--- config.mk ---
export PLATFORM = asap7
export DESIGN_NAME = uart_baud_gen_flat
export DESIGN_NICKNAME = d
export VERILOG_FILES = /design/src/rtl/uart_baud_gen_if.sv /design/src/rtl/uart_baud_gen.sv /design/src/flat_wrapper.sv
export SDC_FILE = /design/constraint.sdc
export NUM_CORES = 1
export LEC_CHECK = 0
export ABC_AREA = 0
export ABC_CLOCK_PERIOD_IN_PS = 1450
export BUFFER_PORTS_ARGS = -buffer_cell BUFx2_ASAP7_75t_R
export CORE_MARGIN = 2
export CORE_UTILIZATION = 30
export CORNER = WC
export DETAILED_ROUTE_END_ITERATION = 8
export PLACE_DENSITY_LB_ADDON = 0.3
export RECOVER_POWER = 100
export SYNTH_ARGS = -nofsm -noshare
export SYNTH_HDL_FRONTEND = slang
export SYNTH_SLANG_ARGS = --single-unit
--- constraint.sdc ---
# times in ps, capacitances in fF
create_clock -name clk -period 1450 [get_ports clk]
set_input_delay 145 -clock clk [delete_from_list [all_inputs] [get_ports clk]]
set_output_delay 145 -clock clk [all_outputs]
set_load 2 [all_outputs]
--- src/rtl/uart_baud_gen_if.sv ---
// uart_baud_gen_if: divisor/enable inputs and tick outputs of the UART baud generator
interface uart_baud_gen_if #(
    parameter int DIV_W  = 16,
    parameter int FRAC_W = 4
);
    logic [DIV_W-1:0]  baud_div;
    logic [FRAC_W-1:0] baud_frac;
    logic              tx_en;
    logic              rx_en;
    logic              rx_sync;
    logic              os_tick;
    logic              tx_tick;
    logic              rx_sample;
    logic              cfg_err;
    modport master (
        output baud_div, baud_frac, tx_en, rx_en, rx_sync,
        input  os_tick, tx_tick, rx_sample, cfg_err
    );
    modport slave (
        input  baud_div, baud_frac, tx_en, rx_en, rx_sync,
        output os_tick, tx_tick, rx_sample, cfg_err
    );
endinterface

--- src/rtl/uart_baud_gen.sv ---
// uart_baud_gen: fractional oversample prescaler with independent TX bit and RX mid-bit phase counters
module uart_baud_gen #(
    parameter int DIV_W  = 16,
    parameter int FRAC_W = 4,
    parameter int OSR    = 16
) (
    input logic           clk,
    input logic           rst_x,
    uart_baud_gen_if.slave bus
);
    localparam int OS_W = $clog2(OSR);
    logic              run;
    logic              bad_div;
    logic              os_tick;
    logic              cfg_err;
    logic              extra;
    logic [DIV_W-1:0]  div_q;
    logic [DIV_W-1:0]  pre_cnt;
    logic [DIV_W-1:0]  lim;
    logic [FRAC_W-1:0] frac_q;
    logic [FRAC_W-1:0] acc;
    logic [FRAC_W:0]   acc_sum;
    logic [OS_W-1:0]   tx_os;
    logic [OS_W-1:0]   rx_os;
    assign run     = bus.tx_en | bus.rx_en;
    assign bad_div = div_q < DIV_W'(2);
    assign lim     = div_q - DIV_W'(1) + {{(DIV_W-1){1'b0}}, extra};
    assign acc_sum = {1'b0, acc} + {1'b0, frac_q};
    // bad_div also gates the very first enabled cycle, before cfg_err has registered
    assign os_tick       = run & ~cfg_err & ~bad_div & (pre_cnt == lim);
    assign bus.os_tick   = os_tick;
    assign bus.tx_tick   = os_tick & bus.tx_en & (tx_os == OS_W'(OSR - 1));
    assign bus.rx_sample = os_tick & bus.rx_en & ~bus.rx_sync & (rx_os == OS_W'(OSR / 2 - 1));
    assign bus.cfg_err   = cfg_err;
    always_ff @(posedge clk or negedge rst_x) begin
        if (!rst_x) begin
            div_q   <= '0;
            frac_q  <= '0;
            pre_cnt <= '0;
            acc     <= '0;
            extra   <= 1'b0;
            cfg_err <= 1'b0;
            tx_os   <= '0;
            rx_os   <= '0;
        end else begin
            cfg_err <= run & bad_div;
            if (!run) begin
                div_q   <= bus.baud_div;
                frac_q  <= bus.baud_frac;
                pre_cnt <= '0;
                acc     <= '0;
                extra   <= 1'b0;
            end else if (os_tick) begin
                pre_cnt <= '0;
                acc     <= acc_sum[FRAC_W-1:0];
                extra   <= acc_sum[FRAC_W];
            end else if (!bad_div) begin
                pre_cnt <= pre_cnt + DIV_W'(1);
            end
            tx_os <= !bus.tx_en ? '0 : os_tick ? tx_os + OS_W'(1) : tx_os;
            rx_os <= (!bus.rx_en || bus.rx_sync) ? '0 : os_tick ? rx_os + OS_W'(1) : rx_os;
        end
    end
endmodule

--- src/flat_wrapper.sv ---
// flat-port wrapper written by rule: the top's interface ports become plain ports
module uart_baud_gen_flat 
#(
    parameter int DIV_W  = 16,
    parameter int FRAC_W = 4,
    parameter int OSR    = 16
)
  (clk, rst_x, bus_baud_div, bus_baud_frac, bus_tx_en, bus_rx_en, bus_rx_sync, bus_os_tick, bus_tx_tick, bus_rx_sample, bus_cfg_err);
  uart_baud_gen_if #(.DIV_W(DIV_W), .FRAC_W(FRAC_W)) bus_i ();
  input logic clk;
  input logic rst_x;
  input wire logic [$bits(bus_i.baud_div)-1:0] bus_baud_div;
  input wire logic [$bits(bus_i.baud_frac)-1:0] bus_baud_frac;
  input wire logic [$bits(bus_i.tx_en)-1:0] bus_tx_en;
  input wire logic [$bits(bus_i.rx_en)-1:0] bus_rx_en;
  input wire logic [$bits(bus_i.rx_sync)-1:0] bus_rx_sync;
  output wire logic [$bits(bus_i.os_tick)-1:0] bus_os_tick;
  output wire logic [$bits(bus_i.tx_tick)-1:0] bus_tx_tick;
  output wire logic [$bits(bus_i.rx_sample)-1:0] bus_rx_sample;
  output wire logic [$bits(bus_i.cfg_err)-1:0] bus_cfg_err;
  assign bus_i.baud_div = bus_baud_div;
  assign bus_i.baud_frac = bus_baud_frac;
  assign bus_i.tx_en = bus_tx_en;
  assign bus_i.rx_en = bus_rx_en;
  assign bus_i.rx_sync = bus_rx_sync;
  assign bus_os_tick = bus_i.os_tick;
  assign bus_tx_tick = bus_i.tx_tick;
  assign bus_rx_sample = bus_i.rx_sample;
  assign bus_cfg_err = bus_i.cfg_err;
  uart_baud_gen #(.DIV_W(DIV_W), .FRAC_W(FRAC_W), .OSR(OSR)) u_core (.clk(clk), .rst_x(rst_x), .bus(bus_i));
endmodule
==> results of run 1 <==
## power by group
group	internal [mW]	total, mW	switching (mW)
clock	0.00718	0.0177	0.0105
sequential	0.0244	0.0292	0.00466
combinational	0.0126	0.0233	0.0103
## registers in the layout, summed over array words and instances (netlist names)
name	count
u_core.acc	4
u_core.tx_os	4
u_core.rx_os	4
u_core.bus.cfg_err	1
u_core.pre_cnt	16
u_core.div_q	16
u_core.extra	1
u_core.frac_q	4
## cells by family after synthesis
logic type,Yosys count,share of synthesized area (%)
DFF,50,38.7
adders and majority gates,3,1.25
xor gates and xnor gates,34,11.2
and+or+nand+nor,138,28.0
buffers and inverters,40,6.27
AOI/OAI and AO/OA,57,14.5
other,1,0.0892
## cells in the final DEF, fill, tap and decap left out, types with 2 or more instances in the layout
master / netlist / layout
TIEHIx1: 1 / 50
AND3x1: 22 / 22
FAx1: 3 / 3
AO31x2: 3 / 3
OR4x2: 2 / 2
INVx1: 17 / 17
INVx3: 0 / 2
AND2x2: 19 / 20
NAND2x1: 13 / 13
OA211x2: 6 / 6
OAI21x1: 9 / 9
DFFASRHQNx1: 50 / 50
OA31x2: 3 / 3
AO21x1: 24 / 24
BUFx2: 12 / 30
AND4x1: 7 / 8
NOR3x1: 3 / 3
OR4x1: 5 / 5
BUFx4: 0 / 5
OR2x2: 8 / 8
AOI21x1: 3 / 3
XOR2x2: 14 / 14
OR5x1: 3 / 3
AND4x2: 7 / 6
AND5x1: 1 / 3
AOI221x1: 4 / 4
NOR2x1: 26 / 27
NAND3x1: 2 / 2
OR3x1: 15 / 15
XNOR2x2: 19 / 19
## layer usage
metal	part of all wire (%)	track usage, %	up-vias
M4	6.9	1.46	23
M5	2.8	1.53	0
M2	45	9.75	1774
M1	-	-	1183
M7	0	0	-
M3	45	7.25	113
M6	0	0	0
## cell type report
type	instances	area, um^2	share of cell area, %
tap	92	2.68	4.96
sequential	50	19.0	35.1
timing repair buffer	30	2.19	4.05
tie	50	2.19	4.05
clock inverter	2	0.146	0.270
inverter	17	0.744	1.38
multi-input combinational	232	26.4	48.9
clock buffer	6	0.685	1.27
## per-stage QoR
| step | setup slack, ps | cell area [um^2] | hold WS [ps] | power [mW] | util (%) |
|---|---|---|---|---|---|
| after detailed placement | 737 | 53.7 | 101 | 0.0535 | 34.1 |
| after global placement | 742 | 53.7 | 102 | 0.0534 | 34.1 |
| final | 587 | 54.0 | 74.3 | 0.0702 | 34.3 |
| after global routing | 560 | 54.0 | 72.5 | 0.0731 | 34.3 |
| after CTS | 633 | 54.5 | 75.8 | 0.0711 | 34.6 |
| after floorplan | 788 | 51.2 | 96.5 | 0.0512 | - |
## worst max-delay path, cell delays in order (launching register included)
cell and delay (ps):
DFFASRHQNx1 127, AND4x1 118, AND2x2 69, AND3x1 52, XOR2x2 38, AND4x2 46, AND5x1 74, AND5x1 68
BUFx2 35
## worst max path at each step
stage,startpoint,to,slack [ps],cells past startpoint
2_1_floorplan,u_core.div_q[1]$_DFFE_PN0N_,bus_rx_sample,788,8
3_3_place_gp,u_core.div_q[1]$_DFFE_PN0N_,bus_rx_sample,742,8
3_5_place_dp,u_core.div_q[1]$_DFFE_PN0N_,bus_rx_sample,737,8
4_1_cts,u_core.div_q[1]$_DFFE_PN0N_,bus_rx_sample,633,8
5_1_grt,u_core.div_q[1]$_DFFE_PN0N_,bus_rx_sample,560,8
6_report,u_core.div_q[1]$_DFFE_PN0N_,bus_rx_sample,587,8
==> flow_summary.toml, run 1 <==
[outcome]
outcome = "finished clean"

[sta]
min_period_ps = 863
fmax_ghz = 1.16
rsz0062_at_grt = "no"
relSlewSlack_pct = 29.1
finalSetupViolCount = 0
maxSlewViolCount = 0
fin_crit_sh_pct = 59.5
tightest_slew_ps = 227
finalClockSkew_ps = 6.52
tns_ps = 0
finalHoldViolations = 0

[worst_setup_path]
crit_arrival_ps = 718
startpoint_type = "flip-flop"
path_class = "flip-flop to output pin"
reg2reg_slack_ps = 676
end_kind = "output pin"
critical_path.max_fanout = 11
r2r_start = "u_core.div_q[0]$_DFFE_PN0N_"
reg2regPathDepth = 7
reg2reg_to = "u_core.acc[3]$_DFFE_PN0P_"
required_ps = 1305

[floorplanning]
die_x_um = 16.8
die_area_um2 = 282
io_pins = 29
num_rows = 46
die_h_um = 16.8
core_area_um2 = 158
start_util_pct = 31.1

[yosys]
synth_top_area_share_pct = 38.7
synth_seq_cells = 50
yosysMostFrequentCell = "DFFASRHQNx1"
synth_area_leaders = "DFFASRHQNx1, XNOR2x2, NOR2x1, XOR2x2, AO21x1"
avgSynthCellArea_um2 = 0.152
synthFlopType = "DFFASRHQNx1"
ys_seq_area_share_pct = 38.7
synthCells = 323
synth_area_um2 = 49.0
synth_cell_types = 41
async_flop_share_pct = 100
yosysTopAreaCell = "DFFASRHQNx1"
synth_common_cells = "DFFASRHQNx1, NOR2x1, AO21x1"
synth_warnings = 1

[power_and_ir_drop]
ir_drop_v = 0.000410
power_density_nw_per_um2 = 1300
power.leakage_nw = 481

[cts]
cts.path.max_buffers = 2
cts_made_buffers = 5
htreeDepth = 2
numClockSinks = 50
cts_hold_buf = 0
path_clk_slew_ps = 42
root_buffer = "BUFx4"
cts_resized = 0
cts_tree = "built"
clock_latency_ps = 89
postCtsSetupBuffers = 0

[global_routing]
grt_overflow = 0
grt_pass1_wl_um = 1480
grt_max_degree = 35
track_usage_pct = 4.08
grt_pass1_vias = 2873

[placed_design]
dp_cells = 471
place_hpwl_um = 708
place_congestion = 0.544
io_buffers = 28

[route]
route.layer.m2.wl_um = 413
ant_nets = 0
via_count = 3093
drt_iter0_drc = 99
wl_per_cell_um = 1.92
vias_per_cell = 6.46
drt_wl_total_um = 921
wl_m4_um = 64
drtPass1Iterations = 3
drc = 0
wl_m3_um = 416

[finish]
fillers = 759
stdcell_count = 479
antenna_cells = 0
area_delta_synth_final_pct = 10.2
drive_gt1_share_pct = 31.5
final_nets = 414

[hold_path]
min_path_type = "input pin to asynchronous set/reset pin"

[job]
maxCapViolCount = 0
(Power assumes the default switching activity.)
==> run 2: changes to the inputs <==
--- a/config.mk
+++ b/config.mk
@@ -6,7 +6,7 @@
 export NUM_CORES = 1
 export LEC_CHECK = 0
 export ABC_AREA = 0
-export ABC_CLOCK_PERIOD_IN_PS = 1450
+export ABC_CLOCK_PERIOD_IN_PS = 850
 export BUFFER_PORTS_ARGS = -buffer_cell BUFx2_ASAP7_75t_R
 export CORE_MARGIN = 2
 export CORE_UTILIZATION = 30
==> constraint.sdc (replaced) <==
# times in ps, capacitances in fF
create_clock -name clk -period 850 [get_ports clk]
set_input_delay 85 -clock clk [delete_from_list [all_inputs] [get_ports clk]]
set_output_delay 85 -clock clk [all_outputs]
set_load 2 [all_outputs]
==> run 2 against run 1 <==
- sequential power is 70% higher
- non-clock buffer count did not move
- first-iteration DRC count rose by 4.0%
- critical path depth is the same
- register-to-register slack worse by 590 ps
- largest power group unchanged
- critical path type unchanged
- routed wire length rose by 0.76%
- sequential cell count did not move
- setup slack worse by 520 ps
==> flow_summary.toml, run 2 (synthesized netlist as in run 1, its figures left out) <==
[floorplanning]
io_pins = 29
die_h_um = 16.8
die_x_um = 16.8
num_rows = 46
core_area_um2 = 158
start_util_pct = 31.1
die_area_um2 = 282

[power_and_ir_drop]
p_seq_share_pct = 42.6
clkPwrFrac_pct = 23.5
power.leakage_nw = 482
switching_share_pct = 35.5
ir_drop_v = 0.000592
p_total_mw = 0.117
internal_power_mw = 0.0748
power_density_nw_per_um2 = 2160
comb_power_share_pct = 33.9
switchingPower_mw = 0.0415

[route]
wl_m4_um = 72
vias_per_cell = 6.45
wl_per_cell_um = 1.95
drt_iter0_drc = 103
drtPass1Iterations = 3
drt_wl_total_um = 928
ant_nets = 0
via_count = 3079
route.layer.m2.wl_um = 408
wl_m3_um = 418
drc = 0

[cts]
cts_made_buffers = 5
root_buffer = "BUFx4"
htreeDepth = 2
cts_hold_buf = 0
postCtsSetupBuffers = 0
clock_latency_ps = 85
path_clk_slew_ps = 39
numClockSinks = 50
cts_resized = 0
cts_tree = "built"
cts.path.max_buffers = 2

[finish]
largestRegisters = "u_core.div_q (16), u_core.pre_cnt (16)"
utilization_pct = 34.3
drive_gt1_share_pct = 30.9
final_nets = 414
antenna_cells = 0
mostFrequentLayoutCells = "DFFASRHQNx1, TIEHIx1, BUFx2, NOR2x1, AO21x1"
area_delta_synth_final_pct = 10.4
design_area_um2 = 54.1

[worst_setup_path]
startpoint_type = "flip-flop"
path_class = "flip-flop to output pin"
end_kind = "output pin"
critical_path.max_fanout = 11
required_ps = 765
crit_arrival_ps = 699

[sta]
fmax_ghz = 1.28
finalSetupViolCount = 0
tns_ps = 0
maxSlewViolCount = 0
tightest_slew_ps = 228
min_period_ps = 784
finalClockSkew_ps = 4.90
rsz0062_at_grt = "no"
relSlewSlack_pct = 28.7
fin_crit_sh_pct = 92.2
finalHoldViolations = 0
setup_ws_ps = 65.9

[global_routing]
grt_pass1_vias = 2810
grt_max_degree = 34
track_usage_pct = 4.14
grt_pass1_wl_um = 1480
grt_overflow = 0

[placed_design]
pre_cts_ws_ps = 147
place_hpwl_um = 717
io_buffers = 28
placedInstanceArea_um2 = 53.7
place_congestion = 0.557

[outcome]
outcome = "finished clean"

[job]
maxCapViolCount = 0

[hold_path]
min_path_type = "input pin to asynchronous set/reset pin"
## run 2: metrics by stage
stage | hold WS [ps] | instances
2_1_floorplan | 56.8 | 372
3_3_place_gp | 104 | 471
4_1_cts | 5.74 | 477
5_1_grt | 4.26 | 477
6_report | 7.38 | 477
3_5_place_dp | 103 | 471
## run 2: critical path, cell delays in order, from the launching register on
cell and delay, ps:
DFFASRHQNx1 127, AND4x1 120, AND2x6 63, AND3x1 48, XOR2x2 39, AND4x2 49, AND5x2 64, AND5x1 64
BUFx2 35
## run 2: power groups by stage
| stage | logic [mW] | registers (mW) | clock network, mW |
|---|---|---|---|
| 6_report | 0.0396 | 0.0497 | 0.0275 |
| 5_1_grt | 0.0418 | 0.0503 | 0.0303 |
| 4_1_cts | 0.0399 | 0.0499 | 0.0285 |
| 3_5_place_dp | 0.0398 | 0.0509 | 0 |
| 3_3_place_gp | 0.0396 | 0.0509 | 0 |
| 2_1_floorplan | 0.0387 | 0.0483 | 0 |
## run 2: final cells by class
cell class | count | area [um^2]
fillers | 745 | 103
multi-input cells | 232 | 26.7
flip-flops and latches | 50 | 19.0
well taps | 92 | 2.68
repair buffers | 30 | 2.19
tie cells | 50 | 2.19
inverters | 17 | 0.744
clock buffers | 6 | 0.685
## run 2: worst paths after layout
kind / start / cells after the start / slack (ps) / end
min in group clk: bus_baud_frac[3] / 2 / 24 / u_core.frac_q[3]$_DFFE_PN0N_
hold / removal: rst_x / 1 / 7 / u_core.rx_os[1]$_DFFE_PN0P_
setup / recovery: u_core.div_q[1]$_DFFE_PN0N_ / 8 / 66 / bus_rx_sample
hold reg to reg: u_core.tx_os[2]$_DFFE_PN0P_ / 1 / 103 / u_core.tx_os[2]$_DFFE_PN0P_
max in group asynchronous: rst_x / 2 / 655 / u_core.pre_cnt[11]$_DFFE_PN0P_
setup reg to reg: u_core.div_q[1]$_DFFE_PN0N_ / 7 / 85 / u_core.acc[1]$_DFFE_PN0P_
## run 2: routing by layer
| metal | vias up | GRT usage, % | part of all wire [%] |
|---|---|---|---|
| M4 | 21 | 1.40 | 7.8 |
| M6 | 0 | 0 | 0 |
| M3 | 142 | 7.17 | 45 |
| M1 | 1180 | - | - |
| M2 | 1736 | 10.2 | 44 |
| M7 | - | 0 | 0 |
| M5 | 0 | 1.60 | 3.0 |
==> run 3: changes to the inputs <==
--- a/config.mk
+++ b/config.mk
@@ -12,7 +12,7 @@
 export CORE_UTILIZATION = 30
 export CORNER = WC
 export DETAILED_ROUTE_END_ITERATION = 8
-export PLACE_DENSITY_LB_ADDON = 0.3
+export PLACE_DENSITY = 0.48
 export RECOVER_POWER = 100
 export SYNTH_ARGS = -nofsm -noshare
 export SYNTH_HDL_FRONTEND = slang
==> run 3 against run 2 <==
- total power shrank 0.20%
- global-route usage is essentially flat
- die area is the same
- routed wire length grew 0.86%
- register-to-register slack gained 27 ps
- sequential power is essentially flat
- clock skew grew 1.3 ps
- critical endpoint unchanged
==> flow_summary.toml, run 3 (synthesized netlist as in run 1, its figures left out) <==
[sta]
min_period_ps = 784
tightest_slew_ps = 264
tns_ps = 0
fin_crit_sh_pct = 92.3
relSlewSlack_pct = 17.6
rsz0062_at_grt = "no"
maxSlewViolCount = 0
fmax_ghz = 1.28
finalHoldViolations = 0
finalClockSkew_ps = 6.25
finalSetupViolCount = 0
setup_ws_ps = 65.7

[worst_setup_path]
crit_arrival_ps = 699
path_class = "flip-flop to output pin"
crit_buf_inv = 1
path_cells = "AND3x1 > AND2x2 > AND3x1 > XOR2x2 > AND4x2 > AND5x1 > AND5x1 > BUFx2"
reg2reg_slack_ps = 113
r2r_start = "u_core.div_q[3]$_DFFE_PN0N_"
crit_family = "simple AND/OR/NAND/NOR gates"
startpoint = "u_core.div_q[3]$_DFFE_PN0N_"
crit_end = "bus_rx_sample"
required_ps = 765
reg2reg_to = "u_core.extra$_DFFE_PN0P_"
reg2regPathDepth = 7
startpoint_type = "flip-flop"
end_kind = "output pin"
crit_slowest_cell = "DFFASRHQNx1"
path_depth = 8
critical_path.max_fanout = 8
max_stage_delay_ps = 135

[floorplanning]
io_pins = 29
start_util_pct = 31.1
die_x_um = 16.8
die_h_um = 16.8
die_area_um2 = 282
core_area_um2 = 158
num_rows = 46

[route]
ant_nets = 0
drt_wl_total_um = 936
wl_m4_um = 56
drc = 0
vias_per_cell = 6.36
route.layer.m2.wl_um = 421
wl_m3_um = 430
drt_iter0_drc = 61
drtPass1Iterations = 4
wl_per_cell_um = 1.95
via_count = 3046

[finish]
antenna_cells = 0
mostFrequentLayoutCells = "DFFASRHQNx1, TIEHIx1, BUFx2, NOR2x1, AO21x1"
final_nets = 414
largestRegisters = "u_core.div_q (16), u_core.pre_cnt (16)"
drive_gt1_share_pct = 31.8
area_delta_synth_final_pct = 10.0

[placed_design]
place_congestion = 0.567
io_buffers = 28
pre_cts_ws_ps = 149
place_hpwl_um = 729

[cts]
path_clk_slew_ps = 41
cts_hold_buf = 0
cts_resized = 0
cts_made_buffers = 5
postCtsSetupBuffers = 0
root_buffer = "BUFx4"
cts_tree = "built"
clock_latency_ps = 86
cts.path.max_buffers = 2
numClockSinks = 50
htreeDepth = 2

[global_routing]
grt_overflow = 0
grt_pass1_wl_um = 1480
track_usage_pct = 4.12
grt_max_degree = 39
grt_pass1_vias = 2713

[job]
maxCapViolCount = 0

[power_and_ir_drop]
power_density_nw_per_um2 = 2160
ir_drop_v = 0.000764
power.leakage_nw = 479

[hold_path]
min_path_type = "input pin to flip-flop"
holdPathStages = 2

[outcome]
outcome = "finished clean"
==> run 3: cell types whose count changed in the layout (fill, tap and decap cells not counted) <==
| cell | before | now |
|---|---|---|
| AND5x1 | 2 | 3 |
| BUFx8 | 1 | 0 |
| AND4x2 | 4 | 7 |
| INVx3 | 0 | 1 |
| BUFx2 | 30 | 32 |
| AND2x2 | 19 | 20 |
| AND5x2 | 2 | 1 |
| AND2x6 | 1 | 0 |
| AND4x1 | 10 | 7 |
==> run 3: layout make-up <==
type                            instances  area, um^2
Inverter                               17       0.744
Tie cell                               50        2.19
Tap cell                               92        2.68
Fill cell                             751         104
Multi-Input combinational cell        232        26.5
Clock inverter                          1      0.0729
Clock buffer                            7       0.656
Sequential cell                        50        19.0
Timing Repair Buffer                   30        2.19
==> run 3: worst register-to-register path: cells and delay by family (launching register included) <==
family | cells | stage delay (ps)
flops | 1 | 135
xor+xnor | 1 | 58
simple gates | 5 | 448
compound gates | 1 | 70
==> run 3: worst min-delay path by stage <==
stage / start / endpoint
2_1_floorplan: rst_x / u_core.acc[0]$_DFFE_PN0P_
3_3_place_gp: u_core.rx_os[1]$_DFFE_PN0P_ / u_core.rx_os[1]$_DFFE_PN0P_
3_5_place_dp: u_core.tx_os[2]$_DFFE_PN0P_ / u_core.tx_os[2]$_DFFE_PN0P_
4_1_cts: bus_baud_div[9] / u_core.div_q[9]$_DFFE_PN0N_
5_1_grt: bus_baud_div[10] / u_core.div_q[10]$_DFFE_PN0N_
6_report: bus_baud_div[9] / u_core.div_q[9]$_DFFE_PN0N_
==> run 3: per-layer routing <==
layer	vias up	global-route usage (%)	share of wire [%]
M7	-	0	0
M6	0	0	0
M5	0	1.47	2.9
M4	24	1.47	6.0
M3	101	7.31	46
M2	1739	9.93	45
M1	1182	-	-
==> run 3: power breakdown <==
group | leakage (nW) | switching (mW) | internal (mW)
clock | 11.2 | 0.0168 | 0.0105
combinational | 366 | 0.0175 | 0.0216
sequential | 102 | 0.00798 | 0.0417
==> run 3: stage by stage <==
stage	power [mW]	utilization (%)	hold slack (ps)	instance area, um^2	cells
finish	0.117	34.2	22.7	53.9	479
global route	0.122	34.2	14.9	53.9	479
CTS	0.118	34.6	19.4	54.5	479
detailed placement	0.0911	34.1	102	53.7	471
global placement	0.0910	34.1	104	53.7	471
floorplan	0.0870	-	56.8	51.2	372
